`src/rtl/acc_cpu_pkg.sv`:
```
// Shared definitions for the parametrised accumulator CPU: opcode map and
// controller state encoding.
package acc_cpu_pkg;

  localparam int OPC_W = 4;

  typedef enum logic [OPC_W-1:0] {
    OP_HLT   = 4'b0000,
    OP_ADD   = 4'b0001,
    OP_XNOR  = 4'b0010,
    OP_AND   = 4'b0011,
    OP_LOAD  = 4'b0100,
    OP_STORE = 4'b0101,
    OP_SUB   = 4'b0110,
    OP_OR    = 4'b0111,
    OP_JMP   = 4'b1000,
    OP_JZ    = 4'b1001,
    OP_JC    = 4'b1010,
    OP_NOT   = 4'b1011,
    OP_SHL   = 4'b1100,
    OP_SHR   = 4'b1101,
    OP_LDI   = 4'b1110,
    OP_NOP   = 4'b1111
  } opcode_e;

  typedef enum logic [1:0] {
    ST_FETCH  = 2'd0,
    ST_DECODE = 2'd1,
    ST_EXEC   = 2'd2,
    ST_HALT   = 2'd3
  } state_e;

endpackage

```
`src/rtl/acc_cpu_alu.sv`:
```
// Combinational datapath for the accumulator CPU: computes the new AC value,
// carry-out with its write enable, and the zero flag of the result.
module acc_cpu_alu
  import acc_cpu_pkg::*;
#(
  parameter int DATA_W = 8
) (
  input  logic [OPC_W-1:0]  opcode,
  input  logic [DATA_W-1:0] ac,
  input  logic [DATA_W-1:0] operand,
  input  logic              c_in,
  output logic [DATA_W-1:0] result,
  output logic              carry_out,
  output logic              carry_we,
  output logic              zero
);

  logic [DATA_W:0] wide_s;

  // Result and carry selection per opcode; SUB's carry is the borrow bit.
  always_comb begin
    wide_s    = {(DATA_W+1){1'b0}};
    result    = ac;
    carry_out = c_in;
    carry_we  = 1'b0;
    case (opcode)
      OP_ADD: begin
        wide_s    = {1'b0, ac} + {1'b0, operand};
        result    = wide_s[DATA_W-1:0];
        carry_out = wide_s[DATA_W];
        carry_we  = 1'b1;
      end
      OP_SUB: begin
        wide_s    = {1'b0, ac} - {1'b0, operand};
        result    = wide_s[DATA_W-1:0];
        carry_out = wide_s[DATA_W];
        carry_we  = 1'b1;
      end
      OP_SHL: begin
        result    = {ac[DATA_W-2:0], 1'b0};
        carry_out = ac[DATA_W-1];
        carry_we  = 1'b1;
      end
      OP_SHR: begin
        result    = {1'b0, ac[DATA_W-1:1]};
        carry_out = ac[0];
        carry_we  = 1'b1;
      end
      OP_AND:           result = ac & operand;
      OP_OR:            result = ac | operand;
      OP_XNOR:          result = ~(ac ^ operand);
      OP_NOT:           result = ~ac;
      OP_LOAD, OP_LDI:  result = operand;
      default:          result = ac;
    endcase
  end

  assign zero = (result == {DATA_W{1'b0}});

endmodule

```
`src/rtl/acc_cpu_param.sv`:
```
// Parametrised accumulator CPU with memReady stall handshake, Z/C flags,
// conditional branches and a visible halt state.
module acc_cpu_param
  import acc_cpu_pkg::*;
#(
  parameter  int ADDR_W = 4,
  localparam int DATA_W = ADDR_W + OPC_W
) (
  input  logic              clk,
  input  logic              reset,
  output logic              read,
  output logic              write,
  output logic [ADDR_W-1:0] address,
  input  logic [DATA_W-1:0] memoryOut,
  output logic [DATA_W-1:0] memoryIn,
  input  logic              memReady,
  output logic              halted
);

  state_e              state_r;
  logic [ADDR_W-1:0]   pc_r;
  logic [ADDR_W-1:0]   addr_r;
  logic [DATA_W-1:0]   ir_r;
  logic [DATA_W-1:0]   ac_r;
  logic                z_r;
  logic                c_r;
  logic                read_r;
  logic                write_r;
  logic                halted_r;

  logic [OPC_W-1:0]    opcode_s;
  logic [ADDR_W-1:0]   op_s;
  logic [DATA_W-1:0]   operand_s;
  logic [DATA_W-1:0]   alu_result_s;
  logic                alu_cout_s;
  logic                alu_cwe_s;
  logic                alu_zero_s;
  logic                taken_s;
  logic [ADDR_W-1:0]   pc_next_s;

  assign opcode_s = ir_r[DATA_W-1:ADDR_W];
  assign op_s     = ir_r[ADDR_W-1:0];

  // ALU operand: memory word during EXEC, zero-extended immediate otherwise.
  always_comb begin
    if (state_r == ST_EXEC) begin
      operand_s = memoryOut;
    end else begin
      operand_s = {{OPC_W{1'b0}}, op_s};
    end
  end

  // Branch resolution; non-branch opcodes simply fall through.
  always_comb begin
    case (opcode_s)
      OP_JMP:  taken_s = 1'b1;
      OP_JZ:   taken_s = z_r;
      OP_JC:   taken_s = c_r;
      default: taken_s = 1'b0;
    endcase
  end

  assign pc_next_s = taken_s ? op_s : pc_r;

  acc_cpu_alu #(.DATA_W(DATA_W)) u_alu (
    .opcode    (opcode_s),
    .ac        (ac_r),
    .operand   (operand_s),
    .c_in      (c_r),
    .result    (alu_result_s),
    .carry_out (alu_cout_s),
    .carry_we  (alu_cwe_s),
    .zero      (alu_zero_s)
  );

  // Controller: bus outputs are registered alongside every state transition.
  always_ff @(posedge clk) begin
    if (reset) begin
      state_r  <= ST_FETCH;
      pc_r     <= {ADDR_W{1'b0}};
      addr_r   <= {ADDR_W{1'b0}};
      ir_r     <= {DATA_W{1'b0}};
      ac_r     <= {DATA_W{1'b0}};
      z_r      <= 1'b0;
      c_r      <= 1'b0;
      read_r   <= 1'b1;
      write_r  <= 1'b0;
      halted_r <= 1'b0;
    end else begin
      case (state_r)
        ST_FETCH: begin
          if (memReady) begin
            ir_r    <= memoryOut;
            pc_r    <= pc_r + {{(ADDR_W-1){1'b0}}, 1'b1};
            read_r  <= 1'b0;
            state_r <= ST_DECODE;
          end
        end
        ST_DECODE: begin
          case (opcode_s)
            OP_HLT: begin
              halted_r <= 1'b1;
              state_r  <= ST_HALT;
            end
            OP_ADD, OP_XNOR, OP_AND, OP_LOAD, OP_STORE, OP_SUB, OP_OR: begin
              addr_r  <= op_s;
              read_r  <= (opcode_s != OP_STORE);
              write_r <= (opcode_s == OP_STORE);
              state_r <= ST_EXEC;
            end
            OP_NOT, OP_SHL, OP_SHR, OP_LDI: begin
              ac_r    <= alu_result_s;
              z_r     <= alu_zero_s;
              c_r     <= alu_cwe_s ? alu_cout_s : c_r;
              addr_r  <= pc_r;
              read_r  <= 1'b1;
              state_r <= ST_FETCH;
            end
            default: begin
              pc_r    <= pc_next_s;
              addr_r  <= pc_next_s;
              read_r  <= 1'b1;
              state_r <= ST_FETCH;
            end
          endcase
        end
        ST_EXEC: begin
          if (memReady) begin
            if (opcode_s != OP_STORE) begin
              ac_r <= alu_result_s;
              z_r  <= alu_zero_s;
              c_r  <= alu_cwe_s ? alu_cout_s : c_r;
            end
            addr_r  <= pc_r;
            read_r  <= 1'b1;
            write_r <= 1'b0;
            state_r <= ST_FETCH;
          end
        end
        ST_HALT: begin
          read_r  <= 1'b0;
          write_r <= 1'b0;
        end
        default: begin
          state_r <= ST_FETCH;
        end
      endcase
    end
  end

  // Reset gates the bus so an in-flight STORE cannot land during reset.
  assign read     = reset ? 1'b0 : read_r;
  assign write    = reset ? 1'b0 : write_r;
  assign address  = reset ? {ADDR_W{1'b0}} : addr_r;
  assign halted   = reset ? 1'b0 : halted_r;
  assign memoryIn = ac_r;

endmodule

```
`config.mk`:
```
export PLATFORM = ihp-sg13g2
export DESIGN_NAME = acc_cpu_param
export DESIGN_NICKNAME = d
export VERILOG_FILES = /design/src/rtl/acc_cpu_pkg.sv /design/src/rtl/acc_cpu_alu.sv /design/src/rtl/acc_cpu_param.sv
export SDC_FILE = /design/constraint.sdc
export NUM_CORES = 1
export LEC_CHECK = 0
export ABC_AREA = 1
export BUFFER_PORTS_ARGS = -buffer_cell sg13g2_buf_2
export CELL_PAD_IN_SITES_DETAIL_PLACEMENT = 1
export CELL_PAD_IN_SITES_GLOBAL_PLACEMENT = 2
export CORE_MARGIN = 22
export CORE_UTILIZATION = 36
export DETAILED_ROUTE_END_ITERATION = 10
export PLACE_DENSITY = 0.84
export SYNTH_ARGS = -nofsm -noshare
export SYNTH_HDL_FRONTEND = slang
export SYNTH_SLANG_ARGS = --single-unit
```
`constraint.sdc`:
```
create_clock -name clk -period 2.3 [get_ports clk]
set_input_delay 0.345 -clock clk [delete_from_list [all_inputs] [get_ports clk]]
set_output_delay 0.345 -clock clk [all_outputs]
set_load 0.01 [all_outputs]
```
==> flow_summary.ini, run 1 <==
[setup_path]
start_kind = register
reg2reg_slack_ns = 0.24
timing.rr.start = ir_r[7]
startpoint = ir_r[7]
path_max_fanout = 7
cp.arrival_ns = 2.17
criticalPathCategory = reg2reg
regToRegEndpoint = z_r
r2r_cells = 16
worstSetupEndpointType = register
critPathRequiredTime_ns = 2.40

[floorplanning]
die_w_um = 160
initial_utilization = 0.369
fp-row-count = 30
core_area_um2 = 13100
dieArea_um2 = 25500
io_pins = 26
tapCellCount = 0
die_height_um = 160

[logic_synthesis]
seq_area_frac_synth = 0.315
syn_area_per_cell_um2 = 11.2
yosys_warnings = 1
syn_inst = 430
synth_seq_cells = 31
syn_area_um2 = 4820
synth_cell_types = 27

[layout]
num_antenna_cells = 0
drive_gt1_frac = 0.101
nets = 515
final_cell_mix = 72 x nand2_1, 63 x inv_1, 58 x nor2_1
layout_commonest_cell = nand2_1
final_area_um2 = 5460
regArea_um2 = 1520
area.growth.synth_to_final_pct = 13.3
fill_cells = 1053
multi_input_area_um2 = 2840

[clock_network]
cts-root-buf = buf_4
htree_levels = 3
clock_latency_ns = 0.23
cts_tree = done
clockBufferDepth = 2
cts_made_buffers = 9
cts.sinks = 31
ctsHoldBuffers = 0
cts.clk_slew.worst_paths_ns = 0.04

[timing]
slew-limit-headroom = 0.852
drv_fanout = 0
setup_viol = 0
fmax_mhz = 485
clock_skew_ns = 0.00462
slew_viol_final = 0
period_share = 0.897
fin_crit_ns = 2.06
hold_violations = 0
setup_tns_ns = 0
max_slew.worst_pin.slew_ns = 0.371
grt_setup_unrepaired = no

[placed_design]
place.gp.congestion = 0.480
port_buffers = 25
dpl-instance-area_um2 = 5290
hpwl_um = 10200

[grt]
grt_max_degree = 9
antenna_found_initial = 0
grt_pass1_vias = 3235
grt-ovfl-total = 0
grt_pass1_wl_um = 19900
grtUsageTotal = 0.0682

[hold_path]
hold-path-endpoint = addr_r[3]
worstHoldStart = addr_r[3]
hold_depth = 2
min_path_type = reg2reg

[job]
drv_cap = 0

[route]
vias = 2996
finalWirelength_um = 12600
detail_route.first_pass.iterations = 4
postRouteAntennaNets = 0
vias_per_cell = 5.96
drc = 0
drt_iter0_drc = 141
wire_per_inst_um = 25.0

[run_status]
status = completed

[power]
power_per_cell_area_nw_per_um2 = 285
p_leak_nw = 437
vdd_ir_drop_max_uv = 8410
-- cells in the mapped netlist --
master | n | area (um2)
a22oi_1 | 10 | 108
inv_4 | 1 | 10.9
dfrbpq_1 | 31 | 1520
nor3_1 | 6 | 54.4
buf_1 | 9 | 65.3
nor4_1 | 3 | 32.7
inv_1 | 63 | 343
tiehi | 1 | 7.26
nand4_1 | 3 | 32.7
nor2_1 | 58 | 421
nor2_2 | 1 | 10.9
nand2_1 | 73 | 530
nor3_2 | 1 | 16.3
nand3_1 | 39 | 354
a21o_1 | 2 | 25.4
nor2b_1 | 5 | 45.4
xnor2_1 | 4 | 58.1
inv_2 | 3 | 21.8
nand2b_1 | 7 | 63.5
buf_2 | 2 | 18.1
and2_1 | 1 | 9.07
nand3b_1 | 2 | 25.4
a221oi_1 | 14 | 203
a21oi_1 | 40 | 363
nand2_2 | 8 | 87.1
nor2b_2 | 1 | 12.7
o21ai_1 | 42 | 381
-- routing by layer --
metal	GRT usage	up-vias	routed length, um
Metal1	-	1572	-
Metal2	0.158	1374	6210
Metal3	0.117	50	6030
Metal4	0.00320	0	317
Metal5	0	-	0
-- power breakdown --
| part | internal, mW | switching [mW] |
|---|---|---|
| Sequential | 0.805 | 0.0352 |
| Clock | 0.144 | 0.145 |
| Combinational | 0.135 | 0.295 |
-- worst max-delay path, cell delays in order (launching register included) --
cell	delay, ns
dfrbpq_1	0.24
nor2_1	0.19
nand3_1	0.17
inv_2	0.13
nor2_1	0.08
and2_1	0.08
nand2_1	0.09
inv_2	0.11
nand2_1	0.05
nand4_1	0.11
nor2_1	0.10
nand3_1	0.14
nor3_1	0.13
nand2_1	0.10
nor2_1	0.08
nand2_1	0.07
a21oi_1	0.07
-- cell type report --
| type | count | share of cell area |
|---|---|---|
| multi-input combinational | 320 | 0.520 |
| sequential | 31 | 0.278 |
| inverter | 67 | 0.0691 |
| timing repair buffer | 44 | 0.0668 |
| tie | 31 | 0.0412 |
| clock buffer | 9 | 0.0239 |
| clock inverter | 1 | 0.000997 |
-- logic make-up (layout without fill, tap and decap cells) --
logic type,Yosys count,in the layout,share of synthesized area
AOI/OAI and AO/OA,108,108,0.224
xor gates and xnor gates,4,4,0.0120
buffers and inverters,78,121,0.0953
DFF,31,31,0.315
other,1,31,0.00151
and+or+nand+nor,208,208,0.352
-- what timing repair did --
action | in CTS | in global routing
gates resized for setup | 0 | 2
endpoints found under the setup margin | 0 | 1
setup buffers | 0 | 4
-- worst max path at each step --
| stage | depth (start not counted) | end | slack, ns |
|---|---|---|---|
| finish | 16 | z_r | 0.24 |
| global route | 17 | z_r | 0.004 |
| CTS | 16 | z_r | 0.06 |
| detailed placement | 16 | z_r | 0.08 |
| global placement | 16 | z_r | 0.03 |
| floorplan | 18 | z_r | 0.65 |
-- sequential cells by signal, summed over array words and instances, names as in the netlist --
name and flops:
z_r 1, write_r 1, read_r 1, memoryIn 8
state_r 2, pc_r 4, halted_r 1, addr_r 4
ir_r 8, c_r 1
-- through the flow --
stage               worst slack [ns]  hold WS (ns)  instances  utilization  power, mW
floorplan                      0.647         0.280        460            -       1.14
global placement              0.0288         0.305        489        0.405       1.26
detailed placement            0.0774         0.304        489        0.405       1.27
CTS                           0.0574         0.316        499        0.415       1.56
global route                 0.00435         0.308        503        0.418       1.66
finish                         0.236         0.310        503        0.418       1.56
(Power assumes the default switching activity.)
==> run 2: changes to the inputs <==
- BUFFER_PORTS_ARGS: -buffer_cell sg13g2_buf_2 -> -buffer_cell sg13g2_buf_4
==> run 2 against run 1 <==
Effect of this change: sequential power is essentially flat; utilization grew 1.3 points; sequential cell count stayed put; total power is 1.7% higher; first-iteration DRC count rose by 27%; critical path depth increased by 6; hold slack lost 0.047 ns.
==> flow_summary.ini, run 2 (same netlist as run 1, synthesis figures left out) <==
[clock_network]
cts.clk_slew.worst_paths_ns = 0.05
cts.sinks = 31
cts_tree = done
clockBufferDepth = 2
htree_levels = 3
cts_made_buffers = 9
cts-root-buf = buf_4
ctsHoldBuffers = 0
clock_latency_ns = 0.23

[floorplanning]
dieArea_um2 = 25500
tapCellCount = 0
initial_utilization = 0.369
core_area_um2 = 13100
fp-row-count = 30
die_height_um = 160
die_w_um = 160
io_pins = 26

[power]
power_per_cell_area_nw_per_um2 = 281
p_leak_nw = 432
power_mw = 1.59
vdd_ir_drop_max_uv = 4720

[setup_path]
reg2reg_slack_ns = 0.25
critPathRequiredTime_ns = 2.41
regToRegEndpoint = z_r
path_max_fanout = 6
criticalPathCategory = reg2reg
worstSetupEndpointType = register
timing.rr.start = state_r[1]
start_kind = register
r2r_cells = 22
cp.arrival_ns = 2.16

[layout]
nets = 517
utilization = 0.431
final_cell_mix = 71 x nand2_1, 63 x inv_1, 55 x nor2_1
final_cells = 505
num_antenna_cells = 0
area.growth.synth_to_final_pct = 16.9
drive_gt1_frac = 0.113
layout_commonest_cell = nand2_1

[run_status]
status = completed

[grt]
grtUsagemetal2 = 0.167
grt_max_degree = 9
grtUsageTotal = 0.0700
grt.busiest_layer = Metal2
grt-ovfl-total = 0
grt_pass1_vias = 3153
grtUsagemetal3 = 0.118
grt_pass1_wl_um = 20400
antenna_found_initial = 0
use_metal4 = 0

[placed_design]
place_inst = 490
place.gp.congestion = 0.481
hpwl_um = 10300
port_buffers = 25

[route]
finalWirelength_um = 12800
vias = 3063
postRouteAntennaNets = 0
vias_per_cell = 6.07
drt_iter0_drc = 179
drc = 0
detail_route.first_pass.iterations = 4
wire_per_inst_um = 25.4

[hold_path]
min_path_type = in2reg
hold_depth = 2
hold-path-endpoint = z_r
worstHoldStart = reset

[timing]
drv_fanout = 0
fmax_mhz = 489
slew_viol_final = 0
fin_crit_ns = 2.05
clock_skew_ns = 0.0138
hold_ws_ns = 0.263
max_slew.worst_pin.slew_ns = 0.395
slew-limit-headroom = 0.842
hold_violations = 0
setup_viol = 0
period_share = 0.890

[job]
drv_cap = 0
[run 2: changes by cell type in the layout (fill, tap and decap cells not counted), sizes merged]
| cell | delta |
|---|---|
| buf | +2 |
[run 2: worst max path at each step]
stage / start / end / cells after the start
2_1_floorplan: state_r[1] / z_r / 18
3_3_place_gp: ir_r[7] / z_r / 16
3_5_place_dp: ir_r[7] / z_r / 16
4_1_cts: ir_r[7] / z_r / 16
5_1_grt: state_r[1] / z_r / 22
6_report: state_r[1] / z_r / 22
[run 2: per-layer routing]
layer | up-vias | wire (um)
Metal1 | 1576 | -
Metal2 | 1427 | 6330
Metal3 | 57 | 6060
Metal4 | 3 | 390
Metal5 | - | 24
[run 2: repair_timing]
action                     CTS  global route
gates resized for setup      0             8
hold endpoints to repair     0             0
setup buffers                0             5
setup endpoints to repair    0             2
[run 2: where the power goes]
part	total, mW	switching, mW	internal [mW]
clock	0.295	0.150	0.145
combinational	0.451	0.302	0.150
sequential	0.840	0.0351	0.805
[run 2: layout make-up]
class                   instances  area [um2]
clock buffers                   9         131
clock inverters                 1        5.44
fillers                      1031        7430
inverters                      67         377
multi-input cells             320        2860
flip-flops and latches         31        1520
tie cells                      31         225
repair buffers                 46         517
[run 2: per-stage QoR]
stage / setup TNS, ns / setup WS (ns) / instance area (um2)
2_1_floorplan: 0 / 0.647 / 5040
3_3_place_gp: 0 / 0.0978 / 5430
3_5_place_dp: 0 / 0.108 / 5430
4_1_cts: 0 / 0.102 / 5570
5_1_grt: -0.0292 / -0.0292 / 5630
6_report: 0 / 0.254 / 5630
[run 2: critical path, stage by stage, from the launching register on]
cell and delay (ns):
dfrbpq_1 0.25, inv_4 0.06, nor2_2 0.12, nand2_1 0.08, o21ai_1 0.12, xnor2_1 0.21, buf_1 0.12, nand2_1 0.10
nand2_1 0.07, nand2_2 0.07, nand2_1 0.05, nand2_2 0.06, nand2_1 0.05, nand2_2 0.06, nand2_1 0.05, nand2_2 0.06
nand2_1 0.06, nand2_1 0.06, nand3_1 0.05, nand2_1 0.06, nor2b_2 0.06, nand2_1 0.05, a21oi_1 0.06
==> run 3: changes to the inputs <==
- CORE_UTILIZATION: 36 -> 37
- HOLD_SLACK_MARGIN: unset -> 0.05
- PLACE_DENSITY: 0.84 -> 0.85
- SYNTH_HIERARCHICAL: unset -> 1
==> run 3 against run 2 <==
Effect of this change: count of clock-buffer cells in the layout is the same; global-route usage is 0.20 points lower; largest cell class unchanged; wire length up 8.7%; register-to-register slack worse by 0.04 ns; maximum frequency shrank 1.9%.
==> flow_summary.ini, run 3 <==
[placed_design]
hpwl_um = 11000
port_buffers = 25
place.gp.congestion = 0.480
dp_slack_ns = 0.0338

[timing]
hold_violations = 0
fmax_mhz = 479
slew-limit-headroom = 0.803
slew_viol_final = 0
drv_fanout = 0
fin_crit_ns = 2.09
setup_viol = 0
max_slew.worst_pin.slew_ns = 0.494
layout_setup_ws_ns = 0.214
clock_skew_ns = 0.00686
period_share = 0.907
hold_ws_ns = 0.304

[setup_path]
criticalPathCategory = reg2reg
path_max_fanout = 8
slowest_delay_ns = 0.23
start_kind = register
cp.depth = 21
cp.arrival_ns = 2.19
slowest_stage = dfrbpq_2
crit_path_frequent_cell = nand2_2
r2r_cells = 21
critPathRequiredTime_ns = 2.41
crit_buf_inv = 4
critPathTopFamily = simple AND/OR/NAND/NOR gates
path_cells = inv_4, nand2_2, inv_2, o21ai_1, inv_1, nand2_1, nand2_2, inv_2, nand2_2, nand2_1, nand2_2, nand3_1, nand3_1, a21oi_1, nor2_1, nor2_1, nand2_2, nor2_1, nor2b_2, nor2_1, nor3_2
worstSetupEndpointType = register

[layout]
utilization = 0.436
layout_commonest_cell = nand2_1
final_cell_mix = 93 x nand2_1, 66 x nor2_1, 63 x inv_1
drive_gt1_frac = 0.212
fill_cells = 1203
nets = 603
area.growth.synth_to_final_pct = 15.5
num_antenna_cells = 0

[grt]
antenna_found_initial = 0
grt_max_degree = 9
grtUsageTotal = 0.0680
grtUsagemetal2 = 0.182
grt_pass1_wl_um = 22200
use_metal4 = 0
grt.busiest_layer = Metal2
grt-ovfl-total = 0
grtUsagemetal3 = 0.0999
grt_pass1_vias = 3489

[logic_synthesis]
synthMostInstantiatedCell = nand2_1
syn_inst = 504
synth_common_cells = 94 x nand2_1, 66 x nor2_1, 63 x inv_1
syn_area_um2 = 5600
yosys_warnings = 4
yosys.area.top_type = dfrbpq_1
synth_area_leaders = dfrbpq_1 27%, nand2_1 12%, nor2_1 8.6%
synthFlopType = dfrbpq_1
synth_seq_cells = 31
synth.top_cell.area_share = 0.271
synth_cell_types = 31
seq_area_frac_synth = 0.271
syn_area_per_cell_um2 = 11.1

[power]
p_leak_nw = 485
vdd_ir_drop_max_uv = 2500
power_per_cell_area_nw_per_um2 = 292
power_mw = 1.89

[run_status]
status = completed

[route]
route.metal4.wl_um = 438
finalWirelength_um = 13900
wl_metal3_um = 5740
drc = 0
detail_route.first_pass.iterations = 4
vias_per_cell = 5.76
drt_iter0_drc = 152
postRouteAntennaNets = 0
drt-metal2-wl_um = 7750
wire_per_inst_um = 23.6
vias = 3402

[clock_network]
cts-root-buf = buf_4
cts.sinks = 31
clock_latency_ns = 0.23
ctsHoldBuffers = 0
cts.clk_slew.worst_paths_ns = 0.04
htree_levels = 3
cts_tree = done
clockBufferDepth = 2
cts_made_buffers = 9

[floorplanning]
die_height_um = 167
dieArea_um2 = 27900
io_pins = 26
core_area_um2 = 14900
initial_utilization = 0.377
die_w_um = 167
fp-row-count = 32
tapCellCount = 0

[hold_path]
hold_depth = 2
min_path_type = reg2reg

[job]
drv_cap = 0
run 3: final cells by class:
type / count / area [um2] / share of cell area
tie: 31 / 225 / 0.0348
sequential: 31 / 1520 / 0.235
inverter: 72 / 435 / 0.0673
multi-input combinational: 392 / 3570 / 0.552
clock buffer: 9 / 131 / 0.0202
clock inverter: 1 / 5.44 / 0.000841
timing repair buffer: 55 / 582 / 0.0900
run 3: final timing paths:
| kind | from | to | slack [ns] |
|---|---|---|---|
| min | halted_r | halted_r | 0.30 |
| max reg2reg | state_r[0] | z_r | 0.21 |
| max | state_r[0] | z_r | 0.21 |
| min reg2reg | halted_r | halted_r | 0.30 |
run 3: cells by family (layout without fill, tap and decap cells):
group | after synthesis | count (layout) | share of synthesized area
AND/OR/NAND/NOR | 310 | 310 | 0.493
AO/OA/AOI/OAI | 79 | 79 | 0.136
other | 1 | 31 | 0.00130
flip-flops | 31 | 31 | 0.271
XOR/XNOR | 3 | 3 | 0.00777
buffers and inverters | 80 | 137 | 0.0907
run 3: worst min-delay path, delay by kind of cell (launching register included):
family          cells  cell delay (ns)
buf+inv             1             0.04
compound gates      1             0.06
flops               1             0.17
run 3: routing by layer:
layer,part of all wire,up-vias
Metal5,0,-
Metal4,0.031,0
Metal1,-,1779
Metal2,0.56,1566
Metal3,0.41,57
run 3: per-stage QoR:
step,setup TNS (ns),area [um2],instances
final,0,6470,591
after global routing,-0.0245,6470,591
after CTS,0,6410,584
after detailed placement,0,6260,572
after global placement,0,6260,572
after floorplan,0,5820,534
run 3: repair_timing:
item	4_1_cts	5_1_grt
pin swaps	1	5
setup buffers	2	7
setup endpoints to repair	1	4
gates resized for setup	0	5
run 3: report_power, final:
part           switching [mW]  internal (mW)  total, mW
clock                   0.153          0.145      0.298
sequential             0.0543          0.822      0.876
combinational           0.448          0.269      0.717
total                   0.655           1.24       1.89
